**config.mk**
```make
export PLATFORM = asap7
export DESIGN_NAME = battlegrid_draw
export DESIGN_NICKNAME = d
export VERILOG_FILES = /design/src/rtl/battlegrid_draw.sv
export SDC_FILE = /design/constraint.sdc
export NUM_CORES = 1
export LEC_CHECK = 0
export ABC_AREA = 0
export BUFFER_PORTS_ARGS = -buffer_cell BUFx2_ASAP7_75t_R
export CORE_MARGIN = 2
export CORE_UTILIZATION = 55
export CORNER = BC
export CTS_CLUSTER_DIAMETER = 40
export CTS_CLUSTER_SIZE = 8
export DETAILED_ROUTE_END_ITERATION = 16
export PLACE_DENSITY = 0.77
export SYNTH_ARGS = -nofsm -noshare
export SYNTH_HDL_FRONTEND = slang
export SYNTH_SLANG_ARGS = --single-unit
```
**constraint.sdc**
```tcl
# times in ps, capacitances in fF
create_clock -name CLOCK_50 -period 360 [get_ports CLOCK_50]
set_clock_uncertainty 20 [all_clocks]
set_input_delay 54 -clock CLOCK_50 [delete_from_list [all_inputs] [get_ports CLOCK_50]]
set_output_delay 54 -clock CLOCK_50 [all_outputs]
set_load 0.5 [all_outputs]
```
**src/rtl/battlegrid_draw.sv**
```systemverilog
// battlegrid_draw
//   Pixel-drawing engine for the BattleChip VGA path. It renders N boards with
//   configurable geometry. Commands arrive on a valid/ready handshake. Each
//   busy cycle produces one pixel on VGA_X/VGA_Y/VGA_COLOUR/VGA_PLOT.
//
// Ports
//   CLOCK_50    : system clock, rising edge
//   reset       : synchronous, active-high reset
//   cmd_valid   : command present
//   cmd_ready   : engine idle, command will be accepted this edge
//   cmd_op      : 0=CLEAR, 1=GRID, 2=FILL_CELL, 3=reserved (rejected)
//   cmd_board   : board index
//   cmd_row     : cell row    (FILL_CELL)
//   cmd_col     : cell column (FILL_CELL)
//   cmd_colour  : colour to draw
//   done        : one-cycle pulse when a command completes
//   err         : one-cycle pulse with done for a rejected command
//   VGA_X/VGA_Y : pixel coordinate
//   VGA_COLOUR  : pixel colour
//   VGA_PLOT    : write strobe for the current pixel
module battlegrid_draw #(
  parameter int SCREEN_W    = 320,
  parameter int SCREEN_H    = 240,
  parameter int X_W         = 9,
  parameter int Y_W         = 8,
  parameter int GRID_N      = 10,
  parameter int CELL_PX     = 14,
  parameter int NUM_BOARDS  = 2,
  parameter int BOARD_X0    = 10,
  parameter int BOARD_PITCH = 160,
  parameter int BOARD_Y     = 50,
  parameter int COL_W       = 3,
  localparam int BOARD_W    = (NUM_BOARDS > 1) ? $clog2(NUM_BOARDS) : 1
) (
  input  logic               CLOCK_50,
  input  logic               reset,
  input  logic               cmd_valid,
  output logic               cmd_ready,
  input  logic [1:0]         cmd_op,
  input  logic [BOARD_W-1:0] cmd_board,
  input  logic [3:0]         cmd_row,
  input  logic [3:0]         cmd_col,
  input  logic [COL_W-1:0]   cmd_colour,
  output logic               done,
  output logic               err,
  output logic [X_W-1:0]     VGA_X,
  output logic [Y_W-1:0]     VGA_Y,
  output logic [COL_W-1:0]   VGA_COLOUR,
  output logic               VGA_PLOT
);

  // Board side in pixels, including the closing gridline.
  localparam int SIDE   = GRID_N * CELL_PX + 1;
  localparam int CNT_W  = $clog2(SIDE);
  localparam int CELL_W = $clog2(CELL_PX);

  localparam logic [1:0] OP_CLEAR = 2'd0;
  localparam logic [1:0] OP_GRID  = 2'd1;
  localparam logic [1:0] OP_FILL  = 2'd2;

  typedef enum logic [2:0] {
    IDLE  = 3'd0,
    CLEAR = 3'd1,
    GRID  = 3'd2,
    CELL  = 3'd3,
    FIN   = 3'd4
  } state_t;

  state_t             state_reg;
  logic [CNT_W-1:0]   dx_reg;      // GRID: dx; CELL: interior i
  logic [CNT_W-1:0]   dy_reg;      // GRID: dy; CELL: interior j
  logic [CELL_W-1:0]  cx_reg;      // dx modulo CELL_PX
  logic [CELL_W-1:0]  cy_reg;      // dy modulo CELL_PX
  logic [X_W-1:0]     row_x0_reg;  // x where each scan row restarts

  logic [X_W-1:0]     acc_ox;
  logic [X_W-1:0]     acc_cell_x;
  logic [Y_W-1:0]     acc_cell_y;
  logic               acc_bad;
  logic [CELL_W-1:0]  cx_next;
  logic [CELL_W-1:0]  cy_next;

  assign cmd_ready = (state_reg == IDLE) && !reset;

  // Geometry and validation of the command on the input pins. It is only
  // consumed at the accepting edge.
  always_comb begin
    acc_ox     = X_W'(BOARD_X0 + int'(cmd_board) * BOARD_PITCH);
    acc_cell_x = X_W'(BOARD_X0 + int'(cmd_board) * BOARD_PITCH
                      + int'(cmd_col) * CELL_PX + 1);
    acc_cell_y = Y_W'(BOARD_Y + int'(cmd_row) * CELL_PX + 1);
    acc_bad    = 1'b0;
    if (cmd_op == 2'd3)
      acc_bad = 1'b1;
    if ((cmd_op == OP_GRID || cmd_op == OP_FILL) && int'(cmd_board) >= NUM_BOARDS)
      acc_bad = 1'b1;
    if (cmd_op == OP_FILL && (int'(cmd_row) >= GRID_N || int'(cmd_col) >= GRID_N))
      acc_bad = 1'b1;
  end

  // Cell-local wrap counters. A gridline falls wherever one of them is zero,
  // so no divider is needed.
  always_comb begin
    cx_next = (cx_reg == CELL_W'(CELL_PX - 1)) ? '0 : cx_reg + 1'b1;
    cy_next = (cy_reg == CELL_W'(CELL_PX - 1)) ? '0 : cy_reg + 1'b1;
  end

  always_ff @(posedge CLOCK_50) begin
    if (reset) begin
      state_reg  <= IDLE;
      VGA_X      <= '0;
      VGA_Y      <= '0;
      VGA_COLOUR <= '0;
      VGA_PLOT   <= 1'b0;
      done       <= 1'b0;
      err        <= 1'b0;
      dx_reg     <= '0;
      dy_reg     <= '0;
      cx_reg     <= '0;
      cy_reg     <= '0;
      row_x0_reg <= '0;
    end else begin
      case (state_reg)
        IDLE: begin
          done     <= 1'b0;
          err      <= 1'b0;
          VGA_PLOT <= 1'b0;
          if (cmd_valid) begin
            VGA_COLOUR <= cmd_colour;
            dx_reg     <= '0;
            dy_reg     <= '0;
            cx_reg     <= '0;
            cy_reg     <= '0;
            if (acc_bad) begin
              state_reg <= FIN;
              done      <= 1'b1;
              err       <= 1'b1;
            end else begin
              case (cmd_op)
                OP_CLEAR: begin
                  state_reg <= CLEAR;
                  VGA_X     <= '0;
                  VGA_Y     <= '0;
                  VGA_PLOT  <= 1'b1;
                end
                OP_GRID: begin
                  state_reg  <= GRID;
                  VGA_X      <= acc_ox;
                  VGA_Y      <= Y_W'(BOARD_Y);
                  row_x0_reg <= acc_ox;
                  VGA_PLOT   <= 1'b1;     // (0,0) is a gridline corner
                end
                default: begin            // OP_FILL; op 3 was rejected above
                  state_reg  <= CELL;
                  VGA_X      <= acc_cell_x;
                  VGA_Y      <= acc_cell_y;
                  row_x0_reg <= acc_cell_x;
                  VGA_PLOT   <= 1'b1;
                end
              endcase
            end
          end
        end

        CLEAR: begin
          if (VGA_X == X_W'(SCREEN_W - 1)) begin
            if (VGA_Y == Y_W'(SCREEN_H - 1)) begin
              state_reg <= FIN;
              VGA_PLOT  <= 1'b0;
              done      <= 1'b1;
            end else begin
              VGA_X <= '0;
              VGA_Y <= VGA_Y + 1'b1;
            end
          end else begin
            VGA_X <= VGA_X + 1'b1;
          end
        end

        GRID: begin
          if (dx_reg == CNT_W'(SIDE - 1)) begin
            if (dy_reg == CNT_W'(SIDE - 1)) begin
              state_reg <= FIN;
              VGA_PLOT  <= 1'b0;
              done      <= 1'b1;
            end else begin
              dx_reg   <= '0;
              cx_reg   <= '0;
              dy_reg   <= dy_reg + 1'b1;
              cy_reg   <= cy_next;
              VGA_X    <= row_x0_reg;
              VGA_Y    <= VGA_Y + 1'b1;
              VGA_PLOT <= 1'b1;           // dx = 0 is always a vertical line
            end
          end else begin
            dx_reg   <= dx_reg + 1'b1;
            cx_reg   <= cx_next;
            VGA_X    <= VGA_X + 1'b1;
            VGA_PLOT <= (cx_next == '0) || (cy_reg == '0);
          end
        end

        CELL: begin
          if (dx_reg == CNT_W'(CELL_PX - 2)) begin
            if (dy_reg == CNT_W'(CELL_PX - 2)) begin
              state_reg <= FIN;
              VGA_PLOT  <= 1'b0;
              done      <= 1'b1;
            end else begin
              dx_reg <= '0;
              dy_reg <= dy_reg + 1'b1;
              VGA_X  <= row_x0_reg;
              VGA_Y  <= VGA_Y + 1'b1;
            end
          end else begin
            dx_reg <= dx_reg + 1'b1;
            VGA_X  <= VGA_X + 1'b1;
          end
        end

        FIN: begin
          done      <= 1'b0;
          err       <= 1'b0;
          VGA_PLOT  <= 1'b0;
          state_reg <= IDLE;
        end

        default: begin
          state_reg <= IDLE;
          VGA_PLOT  <= 1'b0;
          done      <= 1'b0;
          err       <= 1'b0;
        end
      endcase
    end
  end

endmodule

```
==> run summary, run 1 <==
Core Box Area: 97.6 um2
M2 WL: 481 um
crit-path cells: INVx1, AND5x1, OA211x2, OR4x1, NOR2x1, AO32x1
total negative slack: 0 ps
fin nets: 512
Critical Path Slowest Stage Cell: OR4x1
Pwr per Cell Area: 12700 nW/um2
worst min path class: primary input to flop
Die W: 14.1 um
crit path launch: state_reg[1]
Ports: 41
post-synthesis area per instance: 0.121 um2
run status: finished, final reports clean
Gates resized, CTS repair: 0
Initial Utilization: 0.579
Max-slew headroom: 0.716
worst setup path end: VGA_X[4]
top layer in use: M5
die area: 200 um2
Worst-Margin Slew: 90.9 ps
Worst R2R Path Depth: 6
Cells after Synth: 467
CP max FO: 14
period utilization: 0.823
Final HPWL DP: 860 um
Wirelength per Cell: 2.00 um
grt ovf: 0
Fillers: 517
largest stage delay on the critical path: 62 ps
FF-to-FF setup slack: 64 ps
Max Slew Vio Count: 0
CTS buffer count: 9
postcts setup bufs: 0
nature of the critical path startpoint: flop
port buffer count: 40
clk root buf: BUFx2
CTS tree: done
drt drc: 0
number of placement rows: 36
endpoints failing setup: 0
Post-Syn Nets: 485
CTS max path bufs: 2
RSZ-0062 raised after global routing: false
CTS Hold Bufs: 0
n_diodes: 0
Main synth FF type: DFFHQNx1
r2r endpoint: VGA_X[4]
worst r2r src: state_reg[1]
routed wire length: 1140 um
Syn-to-layout area delta: 8.10%
Clock Sinks: 59
Pwr Total: 0.778 mW
Seq cells post-synth: 59
Post-DRT Antenna Nets: 0
Crit path arrival time: 312 ps
Starting DRT DRC Count: 103
largest net degree at the start of global routing: 27
peak supply drop: 5030 uV
ratio of cells with drive above 1 in the final layout: 0.317
Tmin final: 296 ps
synth unique cells: 39
drt first pass iters: 4
Leak Pwr: 37.3 nW
Worst-path clk slew: 22 ps
M3 WL: 513 um
M4 WL: 113 um
H-tree depth: 3
Final Util: 0.626
via count: 4355
GRT Total Usage: 0.0689
Max Cap Violations: 0
Setup Crit Path Kind: flop to flop
CP Capture Type: flop
Max Freq: 3380 MHz
async set-reset flop share out of synthesis: 0
Seq/Total Area, Yosys: 0.304
Data required, critical path: 376 ps
Die Span Y: 14.1 um
via/cell ratio: 7.64
Clock Latency Late Sink: 45 ps
first-pass GRT wire length: 1850 um
post-synthesis cell area: 56.5 um2
gpl congestion: 0.576
Yosys warnings: 1
Hold Vio Cnt, Final: 0
vias in the first global route: 3909
## cell type report
cell class | count | area [um2] | share of cell area
clock inverter | 1 | 0.0729 | 0.00119
sequential | 59 | 17.2 | 0.282
multi-input combinational | 323 | 34.8 | 0.569
tap | 72 | 2.10 | 0.0344
timing repair buffer | 41 | 3.00 | 0.0492
clock buffer | 14 | 1.34 | 0.0220
inverter | 60 | 2.62 | 0.0429
## critical path: cells and delay by family, from the launching register on
kind            cells  cell delay [ps]
buf+inv             1               36
flops               1               61
compound gates      2               53
simple gates        3              113
## worst min path at each step
| stage | end | slack (ps) | cells after the start | from |
|---|---|---|---|---|
| floorplan | cx_reg[3] | 15 | 1 | cx_reg[3] |
| global placement | err | 16 | 1 | err |
| detailed placement | cx_reg[3] | 17 | 1 | cx_reg[3] |
| CTS | state_reg[0] | 11 | 3 | cmd_op[0] |
| global route | state_reg[0] | 9 | 3 | cmd_op[0] |
| finish | state_reg[0] | 12 | 3 | cmd_op[0] |
## Yosys cell counts (7+ instances only)
master	count	area, um2
AND2x2	26	2.27
AND3x1	20	1.75
AND5x1	7	0.816
AO21x1	35	3.06
AO221x1	11	1.60
AO32x1	13	1.52
AOI21x1	14	1.63
BUFx2	21	1.53
DFFHQNx1	59	17.2
INVx1	60	2.62
NAND2x1	18	1.57
NOR2x1	26	2.27
OA211x2	16	1.87
OA21x2	18	1.84
OAI21x1	11	1.28
OR2x2	11	0.962
OR3x1	23	2.01
OR4x1	10	1.02
OR5x1	8	0.933
XNOR2x2	11	1.76
XOR2x2	8	1.28
## logic make-up (layout without fill, tap and decap cells)
| logic type | Yosys count | in the layout | share of synthesized area |
|---|---|---|---|
| compound gates | 133 | 133 | 0.267 |
| xor+xnor | 19 | 19 | 0.0539 |
| fa+ha+maj | 2 | 2 | 0.00593 |
| buf+inv | 85 | 116 | 0.0807 |
| flops | 59 | 59 | 0.304 |
| simple gates | 169 | 169 | 0.288 |
## report_power, final
| group | internal [mW] | total (mW) | switching [mW] |
|---|---|---|---|
| Combinational | 0.135 | 0.283 | 0.147 |
| Sequential | 0.291 | 0.323 | 0.0318 |
| Clock | 0.0822 | 0.172 | 0.0898 |
## per-layer routing
layer	vias up	global-route usage
M6	0	0
M3	250	0.128
M1	1717	-
M4	22	0.0253
M5	0	0.0167
M2	2366	0.167
M7	-	0
## stage by stage
stage	std cells	setup slack (ps)	area, um2	hold slack, ps
after floorplan	467	53.8	56.5	15.1
after global placement	555	49.9	59.7	16.3
after detailed placement	555	45.7	59.7	16.7
after CTS	570	67.2	61.1	10.5
after global routing	570	57.1	61.1	9.49
final	570	63.7	61.1	11.7
## placed cells by master (no fill, tap or decap), drive strengths merged
| cell type | n |
|---|---|
| AOI211 | 2 |
| XNOR2 | 11 |
| BUF | 55 |
| NOR2 | 26 |
| OR3 | 25 |
| OA21 | 18 |
| OR2 | 13 |
| AND4 | 7 |
| AO22 | 6 |
| OR5 | 8 |
| OAI22 | 1 |
| OA31 | 2 |
| OR4 | 11 |
| OA211 | 16 |
| NOR3 | 3 |
| INV | 61 |
| AO21 | 35 |
| OAI21 | 11 |
| AO32 | 13 |
| DFFHQN | 59 |
| AND3 | 20 |
| AO221 | 11 |
| MAJ | 1 |
| AOI21 | 14 |
| AND2 | 28 |
| AO33 | 1 |
| NAND3 | 3 |
| AOI22 | 3 |
| FA | 1 |
| XOR2 | 8 |
| NAND2 | 18 |
| AND5 | 7 |
No activity file was read; power rests on OpenSTA's default activity.
==> run 2, diff against run 1 <==
Clock period 360 ps to 280 ps, I/O delays scaled along.
==> run 2 against run 1 <==
Against the previous run:
- global-route usage is essentially flat
- total power increased by 30%
- register-to-register slack got worse by 58 ps
- final cell count increased by 4.6%
- largest cell class unchanged
- highest routed layer unchanged
==> run summary, run 2 (synthesized netlist as in run 1, its figures left out) <==
CTS max path bufs: 2 (unchanged)
Worst R2R Path Depth: 6 (unchanged)
CP Capture Type: flop
Fillers: 552 (+6.8%)
first-pass GRT wire length: 1850 um (+0.11%)
run status: finished, final reports clean
slack of the critical path: 6.04 ps (-57.7 ps)
Ports: 41 (unchanged)
Pwr per Cell Area: 16000 nW/um2 (+26%)
Max Slew Vio Count: 0 (unchanged)
Max Cap Violations: 0 (unchanged)
dpl ws: -4.74 ps (-50.4 ps)
Setup Crit Path Kind: flop to flop
total negative slack: 0 ps (unchanged)
Wirelength per Cell: 1.89 um (-5.1%)
FF-to-FF setup slack: 6 ps (-58 ps)
Die W: 14.1 um (unchanged)
drt first pass iters: 4 (unchanged)
kind of cell adding the most delay to the critical path: simple AND/OR/NAND/NOR gates
ratio of cells with drive above 1 in the final layout: 0.353 (+0.0358)
most frequent cells in the layout: DFFHQNx1 (59), INVx1 (59), BUFx2 (52)
Hold EP: row_x0_reg[8]
Final HPWL DP: 879 um (+2.2%)
crit-path cells: OR5x1, OR5x1, OA21x2, OR4x1, AO221x1, OA211x2
RSZ-0062 raised after global routing: false
Core Box Area: 97.6 um2 (unchanged)
drt drc: 0 (unchanged)
hold path cells: 3 (unchanged)
Initial Utilization: 0.579 (unchanged)
GRT Total Usage: 0.0685 (-0.000426)
period utilization: 0.978 (+0.156)
n_diodes: 0 (unchanged)
worst r2r src: VGA_X[4]
Worst-path clk slew: 26 ps (+4 ps)
CTS buffer count: 9 (unchanged)
clk root buf: BUFx2
grt ovf: 0 (unchanged)
nature of the critical path startpoint: flop
Starting DRT DRC Count: 158 (+53%)
Max Freq: 3650 MHz (+8.1%)
H-tree depth: 3 (unchanged)
routed wire length: 1130 um (-0.79%)
Clock Sinks: 59 (unchanged)
Worst-Margin Slew: 86.0 ps (-4.94 ps)
Crit path arrival time: 299 ps (-14 ps)
crit path launch: VGA_X[4]
via count: 4422 (+1.5%)
Post-DRT Antenna Nets: 0 (unchanged)
via/cell ratio: 7.42 (-2.9%)
port buffer count: 40 (unchanged)
fin nets: 537 (+4.9%)
vias in the first global route: 3942 (+0.84%)
CP max FO: 10 (-4)
worst min path class: primary input to flop
Syn-to-layout area delta: 12.1%
CP bufs+invs: 0 (-1)
largest stage delay on the critical path: 49 ps (-13 ps)
number of placement rows: 36 (unchanged)
r2r endpoint: VGA_Y[2]
Data required, critical path: 305 ps (-71 ps)
endpoints failing setup: 0 (unchanged)
Tmin final: 274 ps (-22.3 ps)
Leak Pwr: 39.7 nW (+6.4%)
Critical Path Slowest Stage Cell: OR4x1
Die Span Y: 14.1 um (unchanged)
gpl congestion: 0.568 (-1.5%)
die area: 200 um2 (unchanged)
Max-slew headroom: 0.731 (+0.0154)
largest net degree at the start of global routing: 18 (-33%)
postcts setup bufs: 0 (unchanged)
Clock Latency Late Sink: 46 ps (+2 ps)
CP dominant cell by count: OR5x1
hold slack: 7.45 ps (-4.23 ps)
CTS tree: done
Worst Hold Launch: cmd_board
Hold Vio Cnt, Final: 0 (unchanged)
peak supply drop: 5160 uV (+2.5%)
==> run 2: layout make-up <==
class	instances	area (um2)	share of cell area
multi-input combinational	323	34.8	0.549
sequential	59	17.2	0.271
timing repair buffer	66	5.23	0.0826
inverter	60	2.64	0.0416
tap	72	2.10	0.0331
clock buffer	13	1.15	0.0182
clock inverter	3	0.248	0.00391
==> run 2: power breakdown <==
part / switching, mW / leakage [nW] / internal, mW
Sequential: 0.0355 / 9.65 / 0.375
Combinational: 0.198 / 29.1 / 0.193
Clock: 0.124 / 0.973 / 0.0907
==> run 2: worst max-delay path by stage <==
stage          slack, ps  cells after the start       end
3_5_place_dp          -5                     11  VGA_X[7]
3_3_place_gp          -2                     11  VGA_X[7]
4_1_cts                4                      6  VGA_Y[2]
5_1_grt                2                      6  VGA_Y[2]
6_report               6                      6  VGA_Y[2]
2_1_floorplan        0.3                     11  VGA_X[7]
==> run 2: metrics by stage <==
stage          cell area [um2]  power [mW]  utilization  cells
2_1_floorplan             56.9       0.737            -    467
4_1_cts                   63.4        1.02        0.649    596
6_report                  63.4        1.01        0.649    596
3_3_place_gp              61.9       0.808        0.634    579
5_1_grt                   63.4        1.05        0.649    596
3_5_place_dp              61.9       0.811        0.634    579
==> run 2: repair_timing <==
action | 4_1_cts | 5_1_grt
gates resized for setup | 0 | 1
hold endpoints to repair | 1 | 0
setup endpoints to repair | 0 | 1
hold buffers | 1 | 0
==> run 2: metal layers <==
metal,share of wire,vias to the layer above,track usage,wire length [um]
M7,0,-,0,0
M6,0,0,0,0
M5,0.025,0,0.0147,28
M4,0.11,22,0.0241,120
M3,0.46,263,0.130,520
M2,0.41,2369,0.165,461
M1,-,1768,-,-
==> run 2: worst min-delay path: cells and delay by family <==
kind,cells,cell delay (ps)
simple gates,1,13
compound gates,1,16
buf+inv,1,14
